`src/rtl/shift_pkg.sv`:
```
// shift_pkg: shared op codes, FSM state encoding and default widths for the shift datapath
package shift_pkg;
    localparam int WIDTH = 4;
    localparam int AMT_W = 3;
    localparam logic [1:0] OP_LSR = 2'b00;
    localparam logic [1:0] OP_LSL = 2'b01;
    localparam logic [1:0] OP_ASR = 2'b10;
    localparam logic [1:0] OP_ASL = 2'b11;
    typedef enum logic [1:0] {
        ST_IDLE  = 2'd0,
        ST_SHIFT = 2'd1,
        ST_HOLD  = 2'd2
    } state_t;
endpackage

```
`src/rtl/shift_seq_ctrl_if.sv`:
```
// shift_seq_ctrl_if: request and result handshakes of the sequential shift controller
interface shift_seq_ctrl_if
    import shift_pkg::*;
#(
    parameter int WIDTH = shift_pkg::WIDTH,
    parameter int AMT_W = shift_pkg::AMT_W
);
    logic             in_valid;
    logic             in_ready;
    logic [WIDTH-1:0] in_data;
    logic [1:0]       in_op;
    logic [AMT_W-1:0] in_amt;
    logic             out_valid;
    logic             out_ready;
    logic [WIDTH-1:0] out_data;
    logic             busy;
    modport master (
        output in_valid, in_data, in_op, in_amt, out_ready,
        input  in_ready, out_valid, out_data, busy
    );
    modport slave (
        input  in_valid, in_data, in_op, in_amt, out_ready,
        output in_ready, out_valid, out_data, busy
    );
endinterface

```
`src/rtl/shift_step.sv`:
```
// shift_step: combinational single-bit shift of d selected by op
module shift_step
    import shift_pkg::*;
#(
    parameter int WIDTH = shift_pkg::WIDTH
) (
    input  logic [WIDTH-1:0] d,
    input  logic [1:0]       op,
    output logic [WIDTH-1:0] q
);
    // right shifts fill with zero or the sign bit; both left shifts are identical
    always_comb begin
        q = (op == OP_ASR) ? {d[WIDTH-1], d[WIDTH-1:1]} :
            (op == OP_LSR) ? {1'b0, d[WIDTH-1:1]} :
                             {d[WIDTH-2:0], 1'b0};
    end
endmodule

```
`src/rtl/shift_seq_ctrl.sv`:
```
// shift_seq_ctrl: accepts one shift request, steps it one bit per clock, holds the result until consumed
module shift_seq_ctrl
    import shift_pkg::*;
#(
    parameter int WIDTH = shift_pkg::WIDTH,
    parameter int AMT_W = shift_pkg::AMT_W
) (
    input  logic               clk,
    input  logic               rst_n,
    shift_seq_ctrl_if.slave    bus
);
    state_t           state_q, state_d;
    logic [WIDTH-1:0] sh_q, sh_d;
    logic [1:0]       op_q, op_d;
    logic [AMT_W-1:0] cnt_q, cnt_d;
    logic [WIDTH-1:0] step;

    shift_step #(.WIDTH(WIDTH)) u_step (
        .d  (sh_q),
        .op (op_q),
        .q  (step)
    );

    // state, shift register, op and remaining-step counter
    always_ff @(posedge clk) begin
        if (!rst_n) begin
            state_q <= ST_IDLE;
            sh_q    <= '0;
            op_q    <= '0;
            cnt_q   <= '0;
        end else begin
            state_q <= state_d;
            sh_q    <= sh_d;
            op_q    <= op_d;
            cnt_q   <= cnt_d;
        end
    end

    // next state: latch on accept, step while counting down, release on consume
    always_comb begin
        state_d = state_q;
        sh_d    = sh_q;
        op_d    = op_q;
        cnt_d   = cnt_q;
        case (state_q)
            ST_IDLE: begin
                if (bus.in_valid) begin
                    sh_d    = bus.in_data;
                    op_d    = bus.in_op;
                    cnt_d   = bus.in_amt;
                    state_d = (bus.in_amt == '0) ? ST_HOLD : ST_SHIFT;
                end
            end
            ST_SHIFT: begin
                sh_d  = step;
                cnt_d = cnt_q - AMT_W'(1);
                if (cnt_q == AMT_W'(1)) state_d = ST_HOLD;
            end
            ST_HOLD: begin
                if (bus.out_ready) state_d = ST_IDLE;
            end
            default: state_d = ST_IDLE;
        endcase
    end

    assign bus.in_ready  = (state_q == ST_IDLE);
    assign bus.out_valid = (state_q == ST_HOLD);
    assign bus.out_data  = (state_q == ST_HOLD) ? sh_q : '0;
    assign bus.busy      = (state_q != ST_IDLE);
endmodule

```
`src/flat_wrapper.sv`:
```
// flat-port wrapper written by rule: the top's interface ports become plain ports
module shift_seq_ctrl_flat import shift_pkg::*;
#(
    parameter int WIDTH = shift_pkg::WIDTH,
    parameter int AMT_W = shift_pkg::AMT_W
)
  (clk, rst_n, bus_in_valid, bus_in_data, bus_in_op, bus_in_amt, bus_out_ready, bus_in_ready, bus_out_valid, bus_out_data, bus_busy);
  shift_seq_ctrl_if #(.WIDTH(WIDTH), .AMT_W(AMT_W)) bus_i ();
  input  logic clk;
  input  logic rst_n;
  input wire logic [$bits(bus_i.in_valid)-1:0] bus_in_valid;
  input wire logic [$bits(bus_i.in_data)-1:0] bus_in_data;
  input wire logic [$bits(bus_i.in_op)-1:0] bus_in_op;
  input wire logic [$bits(bus_i.in_amt)-1:0] bus_in_amt;
  input wire logic [$bits(bus_i.out_ready)-1:0] bus_out_ready;
  output wire logic [$bits(bus_i.in_ready)-1:0] bus_in_ready;
  output wire logic [$bits(bus_i.out_valid)-1:0] bus_out_valid;
  output wire logic [$bits(bus_i.out_data)-1:0] bus_out_data;
  output wire logic [$bits(bus_i.busy)-1:0] bus_busy;
  assign bus_i.in_valid = bus_in_valid;
  assign bus_i.in_data = bus_in_data;
  assign bus_i.in_op = bus_in_op;
  assign bus_i.in_amt = bus_in_amt;
  assign bus_i.out_ready = bus_out_ready;
  assign bus_in_ready = bus_i.in_ready;
  assign bus_out_valid = bus_i.out_valid;
  assign bus_out_data = bus_i.out_data;
  assign bus_busy = bus_i.busy;
  shift_seq_ctrl #(.WIDTH(WIDTH), .AMT_W(AMT_W)) u_core (.clk(clk), .rst_n(rst_n), .bus(bus_i));
endmodule
```
`config.mk`:
```
export PLATFORM = asap7
export DESIGN_NAME = shift_seq_ctrl_flat
export DESIGN_NICKNAME = d
export VERILOG_FILES = /design/src/rtl/shift_pkg.sv /design/src/rtl/shift_seq_ctrl_if.sv /design/src/rtl/shift_step.sv /design/src/rtl/shift_seq_ctrl.sv /design/src/flat_wrapper.sv
export SDC_FILE = /design/constraint.sdc
export NUM_CORES = 1
export LEC_CHECK = 0
export ABC_AREA = 1
export BUFFER_PORTS_ARGS = -buffer_cell BUFx4_ASAP7_75t_R
export CAP_MARGIN = 20
export CORE_MARGIN = 2.5
export CORE_UTILIZATION = 35
export CORNER = TC
export CTS_CLUSTER_SIZE = 14
export DETAILED_ROUTE_END_ITERATION = 10
export GPL_TIMING_DRIVEN = 0
export SLEW_MARGIN = 10
export SYNTH_ARGS = -nofsm -noshare
export SYNTH_HDL_FRONTEND = slang
export SYNTH_SLANG_ARGS = --single-unit
```
`constraint.sdc`:
```
# times in ps, capacitances in fF
create_clock -name clk -period 240 [get_ports clk]
set_input_delay 12 -clock clk [delete_from_list [all_inputs] [get_ports clk]]
set_output_delay 12 -clock clk [all_outputs]
set_load 10 [all_outputs]
```
======== After elaboration in Yosys (flattened, before gate mapping) ========
Cells that the tools add are included.
word-level totals
  bits in registers ....................... 11
  word-level logic and storage cells ...... 35
  bits of input ports ..................... 13
  output and inout port bits .............. 7
operators by class
  reductions and logical operators ........ 9
  eq/ne operators ......................... 8
  add/sub/neg operators ................... 1
  multiplexer cells ....................... 12
operator list
  cell                   number
  $mux W4                4
  $mux W2                4
  $pmux W4 S2            1
  $ne A2 B2 Y1 const B   3
  $pmux W2 S3            1
  $pmux W3 S2            1
  $reduce_and A3 Y1      2
  $eq A2 B2 Y1 const B   2
  $logic_not A2 Y1       2
  $reduce_and A2 Y1      2
  $reduce_bool A2 Y1     2
  $eq A3 B1 Y1 const B   1
  $logic_not A3 Y1       1
  $mux W3                1
  $sub A3 B1 Y3 const B  1
  $eq A2 B1 Y1 const B   1
  $ne A2 B1 Y1 const B   1

======== Longest topological paths before layout ========
Gate-level depths: netlist of the first run.
  depth after elaboration ................. 4
  mapped depth ............................ 7
  mapped depth without buffers ............ 6

======== Modules after synthesis ========
A second synthesis of the first run with hierarchy kept.
unflattened totals
  cells, all modules ...................... 97
  area total of the unflattened synthesis .. 12.072 um^2
modules (own cells, without submodules)
  module          times used  area an instance (um^2)  seq. area each (um^2)  cells an instance
  shift_seq_ctrl  1           10.716                   3.208                  85
  shift_step      1           1.356                    0.000                  12

======== Least setup slack after synthesis of the first run ========
Ideal clock, no wire load.
  path type ............................... register -> register
  start point ............................. register u_core.state_q[0]
  end point ............................... register u_core.state_q[0]
  path buffers ............................ 1
  data required time ...................... 231.5 ps
  setup time .............................. 8.5 ps
  clock period less this slack ............ 234.2 ps
  stages on the path, launching flop included .. 6
  arrival ................................. 225.7 ps
  slack ................................... 5.8 ps
  cell sequence ........................... DFFHQNx1 -> BUFx12f -> NAND2x2 -> INVx1 -> NAND2x1 -> AOI211x1
between the ends
  longest elaborated chain between the ends .. 3
  elaborated cells between the ends (all ways) .. 8
  those cells by class .................... eq/ne (5); mux (1); reduce/logical (2)
ends and longest elaborated chain
  what                                RTL line              source
  start: declaration                  shift_seq_ctrl.sv:12  state_t state_q, state_d;
  start signal: assignment            shift_seq_ctrl.sv:32  state_q <= state_d;
  $logic_not A2 Y1 *                  n/a
  net bus_in_ready                    flat_wrapper.sv:16    output wire logic [$bits(bus_i.in_ready)-1:0] bus_in_ready;
  $ne A2 B2 Y1 (no source line)       n/a
  $reduce_and A3 Y1 (no source line)  n/a
The timed path passes the listed nets; every way through them passes the cells marked *.
A chain may end at the register's enable or synchronous reset.

======== Worst setup path after layout of the first run ========
  start point ............................. register u_core.state_q[1]
  end point ............................... output bus_out_data[3]
between the ends
  longest elaborated chain between the ends .. 2
ends and longest elaborated chain
  what              RTL line              source
  $eq A2 B2 Y1      shift_seq_ctrl.sv:68  assign bus.out_data = (state_q == ST_HOLD) ? sh_q : '0;
  $mux W4           shift_seq_ctrl.sv:68
  end: declaration  flat_wrapper.sv:18    output wire logic [$bits(bus_i.out_data)-1:0] bus_out_data;
No other way between the ends.

==> run metrics, run 1 <==
die area 112 sq um; Final Setup Violations 0; multi-input logic area 6.75 sq um; Hold Vio Cnt, Final 0; synthesized area per cell 0.123 sq um; H-tree levels 1; ANT cells 0; first-pass GRT wire length 368 um; Worst-Margin Slew 99.8 ps; Die Height 10.6 um; RSZ-0062 raised after global routing no; Tmin final 231 ps; clk root buf BUFx2; # fillers 169; top cell type's share of synthesized area 29.3%; overall routing resource usage 2.61%; critical path's slowest cell DFFHQNx1; TritonRoute pass-1 iters 2; clock share of power 16.7%; Post-DRT Antenna Nets 0; combinational group share of total power 48.2%; later-pin clock latency in the skew report 40 ps; drt drc 0; Rel. slew slack 68.8%; Final Power 0.213 mW; pwr/cell area 14400 mW/mm^2; worst path required time 228 ps; Area Overhead vs Synth 35.4%; crit path DAT 219 ps; P_sw 0.0862 mW; M4 WL 14 um; Hold Path Class input port to flip-flop; Mapped Nets 102; synthesis-stage register bit count 11; cts bufs inserted 3; WP buf/inv 3; largest net degree at the start of global routing 11; hold worst-path end u_core.sh_q[1]; r2r endpoint u_core.cnt_q[1]; Nets 132; clk buf depth 2; R2R cell count 6; crit path launch type flip-flop; Critical R2R Launch u_core.state_q[0]; clock-pin slew on the worst setup and hold paths 22 ps; DRT iter0 DRCs 1; Max Clk Rate 4.34 GHz; Distinct cells, synth 22; number of global-route vias before repair 805; Int Pwr 0.127 mW; setup_tns 0 ps; CTS tree built; Cell Area, Synth 11.0 sq um; status finished clean; DP HPWL 186 um; Syn. warnings 1; Sink Count 11; Slowest Stage Delay on Critical Path 54 ps; Net Sw Frac 40.5%; core area 28.3 sq um; RePlAce Congestion 0.453; Worst Hold Launch bus_in_data[1]; Worst path top cell family by delay buffers and inverters; Die X 10.6 um; ratio of cells with drive above 1 in the final layout 39.0%; crit path capture type output pin; sequential-to-total area share from yosys stat 29.3%; clk_skew 1.16 ps; top cells by area, synth DFFHQNx1 (29%), AOI21x1 (15%), NOR2x1 (8.0%), OAI21x1 (7.5%), NAND2x1 (6.4%); worst setup path category flip-flop to output pin; final WL 220 um; I/O pin count 20; Site Rows 19; worst reg2reg setup slack 15 ps; hold path cells 3; GRT overflow 0; leading area contributor after synthesis DFFHQNx1; register share of total power 35.2%; Vias 794; critical-path cell list BUFx4f -> INVx1 -> NAND2x2 -> NOR2x1 -> BUFx4; Final Max Tran Viols 0; Avg WL per Cell 1.41 um; Max VDD drop 0.00781 V; PortBufs 19; Register Area 3.21 sq um; synthesized instance count 89; Tcrit/Tclk final 96.1%; DRT M2 WL 89 um; vias per cell 5.09; Starting Density 38.8%; LEAKAGE 12.6 nW; Max-Cap Viols 0; M3 wire length 95 um; crit-path max FO 9
## layout make-up
| type | count | area share (%) |
|---|---|---|
| Clock buffer | 4 | 1.97 |
| Sequential cell | 11 | 21.6 |
| Tap cell | 38 | 7.47 |
| Multi-Input combinational cell | 64 | 45.5 |
| Inverter | 11 | 4.23 |
| Buffer | 3 | 3.05 |
| Timing Repair Buffer | 25 | 16.1 |
## metal layers
| metal | global-route usage, % | part of all wire, % |
|---|---|---|
| M2 | 5.49 | 40 |
| M4 | 1.11 | 6.4 |
| M6 | 0 | 0 |
| M5 | 1.81 | 9.5 |
| M7 | 0 | 0 |
| M3 | 4.46 | 43 |
## placed cells by master (no fill, tap or decap)
cell	n
DFFHQNx1	11
AOI22x1	1
AND3x1	1
INVx1	9
INVx8	1
AO21x1	7
BUFx4	19
AOI21x1	14
BUFx12f	1
AND2x2	4
NOR2x1	10
OAI21x1	7
OR2x2	2
AOI211x1	1
OAI22x1	1
OA21x2	1
BUFx2	10
NAND2x1	7
OR3x1	3
BUFx3	1
NAND2x2	3
INVx4	1
XOR2x2	2
BUFx4f	1
## worst register-to-register path: stages (launching register included)
cell,delay (ps)
DFFHQNx1,62
BUFx12f,26
INVx8,12
OAI21x1,48
INVx4,24
OR2x2,30
AOI21x1,11
## sequential cells by signal, summed over array words and instances (netlist names)
register / count
u_core.op_q: 2
u_core.sh_q: 4
u_core.cnt_q: 3
u_core.state_q: 2
## per-stage QoR
| stage | instances | hold WS [ps] | instance area (sq um) | util [%] | setup slack, ps |
|---|---|---|---|---|---|
| floorplan | 89 | 12.5 | 10.9 | - | 5.75 |
| global placement | 146 | 40.0 | 14.0 | 49.5 | 15.9 |
| detailed placement | 146 | 40.2 | 14.0 | 49.5 | 15.5 |
| CTS | 155 | 0.0700 | 14.7 | 52.1 | 3.24 |
| global route | 156 | 0.290 | 14.8 | 52.5 | 0.0359 |
| finish | 156 | 0.0468 | 14.8 | 52.5 | 9.47 |
## power by group through the flow
stage	logic, mW	registers [mW]	clock network (mW)
after floorplan	0.0826	0.0763	0
after global placement	0.100	0.0771	0
after detailed placement	0.100	0.0773	0
after CTS	0.103	0.0751	0.0360
after global routing	0.108	0.0755	0.0377
final	0.103	0.0749	0.0355
## cell families (layout without fill, tap and decap cells)
group | count (synthesis) | count (layout) | share of synthesized area [%]
AND/OR/NAND/NOR | 30 | 30 | 25.0
buffers and inverters | 14 | 43 | 9.59
AO/OA/AOI/OAI | 32 | 32 | 33.2
XOR/XNOR | 2 | 2 | 2.93
flip-flops | 11 | 11 | 29.3
## synth_stat cells
cell / count
AOI211x1: 1
NAND2x2: 2
OAI21x1: 7
AND2x2: 4
BUFx12f: 1
DFFHQNx1: 11
OR3x1: 3
AO21x1: 7
INVx1: 9
BUFx2: 1
AND3x1: 1
AOI22x1: 1
INVx8: 1
OAI22x1: 1
INVx4: 1
XOR2x2: 2
OR2x2: 2
AOI21x1: 14
NAND2x1: 8
OA21x2: 1
NOR2x1: 10
BUFx3: 1
## timing repair
item / in CTS / in global routing
endpoints found under the hold margin: 4 / 0
setup buffers: 0 / 1
pin swaps: 0 / 1
gates resized for setup: 1 / 1
hold buffers: 5 / 0
setup endpoints to repair: 5 / 4
## how the worst max path moves through the flow
stage,from,end,slack [ps],cells after the start
floorplan,u_core.state_q[0],u_core.state_q[0],6,5
global placement,u_core.state_q[0],u_core.cnt_q[1],16,6
detailed placement,u_core.state_q[0],u_core.cnt_q[1],15,6
CTS,u_core.state_q[1],bus_out_data[2],3,5
global route,u_core.state_q[1],bus_out_data[2],0.04,5
finish,u_core.state_q[1],bus_out_data[3],9,5
Power figures use the tool's default switching activity.
==> inputs of run 2 (changes only) <==
==> constraint.sdc (replaced) <==
# times in ps, capacitances in fF
create_clock -name clk -period 245 [get_ports clk]
set_input_delay 12.25 -clock clk [delete_from_list [all_inputs] [get_ports clk]]
set_output_delay 12.25 -clock clk [all_outputs]
set_load 10 [all_outputs]
==> run 2 against run 1 <==
  * Flip-flop and latch count is the same
  * Worst hold slack gained 0.27 ps
  * Clock-buffer cell count is the same
  * Cell count shrank 0.64%
  * Critical path depth is the same
  * Worst setup slack gained 1.5 ps
  * Die area is the same
  * Global-route usage is the same
  * First-iteration DRC count is the same
  * Wire length is the same
  * Highest routed layer unchanged
==> run metrics, run 2 (same netlist as run 1, synthesis figures left out) <==
worst setup path category flip-flop to output pin; crit-path max FO 9; pwr/cell area 14100 mW/mm^2; Area Overhead vs Synth 34.3%; crit path DAT 222 ps; DRT M2 WL 88 um; Max Clk Rate 4.27 GHz; setup_tns 0 ps; worst path required time 233 ps; M4 WL 14 um; I/O pin count 20; Hold Path Class input port to flip-flop; clk_skew 1.16 ps; post-layout util 52.1%; placed cell area 14.0 sq um; Sink Count 11; hold slack 0.313 ps; Avg WL per Cell 1.42 um; status finished clean; Worst-Margin Slew 99.8 ps; Largest Register u_core.sh_q; GRT overflow 0; Max VDD drop 0.00761 V; number of global-route vias before repair 805; worst slack, placed 20.5 ps; largest net degree at the start of global routing 11; Final Max Tran Viols 0; Post-DRT Antenna Nets 0; most common cell after layout, fill and taps aside BUFx4; post-layout instance area 14.7 sq um; CTS tree built; PortBufs 19; Tcrit/Tclk final 95.5%; ratio of cells with drive above 1 in the final layout 38.5%; core area 28.3 sq um; Slowest Stage Delay on Critical Path 52 ps; Final Power 0.208 mW; RSZ-0062 raised after global routing no; LEAKAGE 12.4 nW; Rel. slew slack 68.8%; Nets 131; Site Rows 19; overall routing resource usage 2.61%; Setup Fix Bufs, Post-CTS 0; clk root buf BUFx2; DRT iter0 DRCs 1; first-pass GRT wire length 368 um; critical path's slowest cell DFFHQNx1; most frequent cells in the layout BUFx4 (19), AOI21x1 (14), DFFHQNx1 (11); flip-flop count of the largest register after layout 4; M3 wire length 95 um; TritonRoute pass-1 iters 2; H-tree levels 1; clk buf depth 2; ANT cells 0; Starting Density 38.8%; critical-path cell list BUFx3 -> INVx1 -> NAND2x2 -> NOR2x1 -> BUFx4; crit path launch type flip-flop; Finished Layout Cells 155; Max-Cap Viols 0; RePlAce Congestion 0.453; Hold Vio Cnt, Final 0; drt drc 0; Die X 10.6 um; Placed Cells 146; largest registers u_core.sh_q: 4 flops, u_core.cnt_q: 3 flops; DP HPWL 186 um; final WL 220 um; vias per cell 5.09; # fillers 166; Tmin final 234 ps; Final Setup Violations 0; later-pin clock latency in the skew report 40 ps; Vias 789; worst setup margin 11.0 ps; cts bufs inserted 3; die area 112 sq um; Die Height 10.6 um; clock-pin slew on the worst setup and hold paths 22 ps; crit path capture type output pin
[run 2: cell types whose count changed in the layout (fill, tap and decap cells not counted)]
| cell | previous run | this run |
|---|---|---|
| BUFx4f | 1 | 0 |
[run 2: layer usage]
metal,part of all wire [%],GRT usage (%),vias to the layer above
M6,0,0,0
M1,-,-,347
M7,0,0,-
M2,40,5.49,402
M5,9.5,1.81,0
M3,43,4.46,26
M4,6.4,1.11,14
[run 2: repair_timing]
item,in CTS,in global routing
hold buffers,5,0
endpoints found under the hold margin,4,0
gates resized for setup,1,0
setup endpoints to repair,4,0
[run 2: path summary, 6_finish.rpt]
kind	start	to	slack (ps)	cells past startpoint
min reg2reg	u_core.op_q[1]	u_core.op_q[1]	72	2
max reg2reg	u_core.state_q[0]	u_core.cnt_q[1]	20	6
max	u_core.state_q[1]	bus_out_data[3]	11	5
min	bus_in_data[1]	u_core.sh_q[1]	0.3	3
[run 2: where the power goes]
part           switching [mW]  internal [mW]  total [mW]
combinational          0.0580         0.0415      0.0995
clock                  0.0182         0.0165      0.0348
sequential            0.00806         0.0653      0.0733
[run 2: area by class of cell]
class | instances | area (sq um) | share of cell area [%]
Sequential cell | 11 | 3.21 | 21.8
Timing Repair Buffer | 24 | 2.30 | 15.7
Multi-Input combinational cell | 64 | 6.75 | 45.9
Buffer | 3 | 0.423 | 2.87
Clock buffer | 4 | 0.292 | 1.98
Tap cell | 38 | 1.11 | 7.53
Inverter | 11 | 0.627 | 4.26
[run 2: worst max-delay path, delay by kind of cell (launching register included)]
kind	cells	cell delay (ps)
buffers and inverters	3	88
DFF	1	52
and+or+nand+nor	2	39
==> inputs of run 3 (changes only) <==
--- a/config.mk
+++ b/config.mk
@@ -6,13 +6,13 @@
 export NUM_CORES = 1
 export LEC_CHECK = 0
 export ABC_AREA = 1
-export BUFFER_PORTS_ARGS = -buffer_cell BUFx4_ASAP7_75t_R
 export CAP_MARGIN = 20
 export CORE_MARGIN = 2.5
 export CORE_UTILIZATION = 35
 export CORNER = TC
 export CTS_CLUSTER_SIZE = 14
 export DETAILED_ROUTE_END_ITERATION = 10
+export DONT_BUFFER_PORTS = 1
 export GPL_TIMING_DRIVEN = 0
 export SLEW_MARGIN = 10
 export SYNTH_ARGS = -nofsm -noshare
==> run 3 against run 2 <==
  * Via count is 2.9% higher
  * Global-route usage is 0.080 points higher
  * Worst hold slack better by 3.8 ps
  * Fmax is 0.28% higher
  * Highest routed layer unchanged
  * Combinational power is 2% lower
  * Largest cell class unchanged
  * Total power is 0.12% higher
  * Clock skew is 1.5 ps higher
  * Non-clock buffer count is 5 lower
  * First-iteration DRC count is 100% higher
  * Sequential power is 2% higher
  * Critical path type unchanged
  * Wire length is 6.8% higher
  * Final area is 4.4% lower
==> run metrics, run 3 (same netlist as run 1, synthesis figures left out) <==
WP buf/inv 2; flip-flop count of the largest register after layout 4; hold worst-path end u_core.op_q[0]; critical path's slowest cell DFFHQNx1; I/O pin count 20; worst setup path category flip-flop to output pin; H-tree levels 1; cts bufs inserted 3; DRT M2 WL 87 um; Largest Register u_core.sh_q; clk_skew 2.63 ps; clk buf depth 2; worst path required time 233 ps; Avg WL per Cell 1.57 um; later-pin clock latency in the skew report 41 ps; Tmin final 233 ps; Worst Hold Launch bus_in_op[0]; Max VDD drop 0.00648 V; Nets 126; Setup Fix Bufs, Post-CTS 0; pwr/cell area 14800 mW/mm^2; hold slack 4.16 ps; Worst path top cell family by delay simple AND/OR/NAND/NOR gates; Vias 812; largest registers u_core.sh_q: 4 flops, u_core.cnt_q: 3 flops; hold path cells 4; Hold Vio Cnt, Final 0; ANT cells 0; PortBufs 0; Final Max Tran Viols 0; Max-Cap Viols 0; largest net degree at the start of global routing 11; most frequent cells in the layout BUFx2 (24), AOI21x1 (14), DFFHQNx1 (11); Max Clk Rate 4.28 GHz; TritonRoute pass-1 iters 2; DP HPWL 183 um; RePlAce Congestion 0.445; crit-path max FO 9; CTS tree built; R2R cell count 6; ratio of cells with drive above 1 in the final layout 41.1%; Final Power 0.208 mW; Worst-Margin Slew 105 ps; Die Height 10.6 um; crit path launch type flip-flop; crit path capture type output pin; vias per cell 5.41; r2r endpoint u_core.state_q[0]; die area 112 sq um; worst reg2reg setup slack 13 ps; Rel. slew slack 67.3%; Final Setup Violations 0; Post-DRT Antenna Nets 0; overall routing resource usage 2.69%; Tcrit/Tclk final 95.3%; Site Rows 19; drt drc 0; Starting Density 38.8%; first-pass GRT wire length 385 um; final WL 235 um; Critical R2R Launch u_core.state_q[0]; LEAKAGE 10.9 nW; Hold Path Class input port to flip-flop; Area Overhead vs Synth 28.5%; post-layout instance area 14.1 sq um; most common cell after layout, fill and taps aside BUFx2; RSZ-0062 raised after global routing yes; clock-pin slew on the worst setup and hold paths 23 ps; DRT iter0 DRCs 2; core area 28.3 sq um; Slowest Stage Delay on Critical Path 52 ps; M4 WL 19 um; GRT overflow 0; Die X 10.6 um; critical-path cell list BUFx3 -> INVx1 -> NAND2x2 -> NOR2x2; clk root buf BUFx2; Sink Count 11; status finished clean; crit path DAT 221 ps; number of global-route vias before repair 851; placed cell area 12.1 sq um; M3 wire length 107 um
[run 3: layout make-up]
class	instances	area [sq um]
fillers	179	14.2
multi-input cells	64	6.98
flip-flops and latches	11	3.21
repair buffers	19	1.39
well taps	38	1.11
inverters	11	0.671
plain buffers	3	0.423
clock buffers	4	0.292
[run 3: worst reg2reg max path: cells and delay by family, from the launching register on]
family	cells	stage delay, ps
flops	1	62
buf+inv	3	89
compound gates	1	20
simple gates	2	61
[run 3: power by group]
| part | internal (mW) | leakage [nW] | total [mW] | switching, mW |
|---|---|---|---|---|
| sequential | 0.0652 | 2.49 | 0.0745 | 0.00928 |
| combinational | 0.0383 | 8.16 | 0.0978 | 0.0595 |
| clock | 0.0165 | 0.273 | 0.0355 | 0.0190 |
[run 3: through the flow]
step	instances	utilization, %	setup WS, ps	TNS [ps]
4_1_cts	150	48.7	-5.95	-26.8
5_1_grt	150	49.8	-0.139	-0.139
6_report	150	49.8	11.6	0
2_1_floorplan	89	-	10.8	0
3_5_place_dp	127	42.7	1.70	0
3_3_place_gp	127	42.7	2.19	0
[run 3: metal layers]
layer,part of all wire [%],GRT usage [%]
M5,8.5,1.67
M2,37,5.18
M7,0,0
M6,0,0
M4,8.1,1.36
M3,46,5.01
[run 3: worst max path at each step]
stage | from | end | slack [ps] | cells after the start
floorplan | u_core.state_q[0] | u_core.state_q[0] | 11 | 5
global placement | u_core.state_q[0] | u_core.state_q[0] | 2 | 5
detailed placement | u_core.state_q[0] | u_core.state_q[0] | 2 | 5
CTS | u_core.state_q[1] | bus_out_data[0] | -6 | 4
global route | u_core.state_q[1] | bus_out_data[3] | -0.1 | 4
finish | u_core.state_q[1] | bus_out_data[0] | 12 | 4
[run 3: timing repair]
action                                  in CTS  in global routing
gates resized for setup                      1                  7
endpoints found under the hold margin       11                  0
hold buffers                                19                  0
endpoints found under the setup margin       6                  6
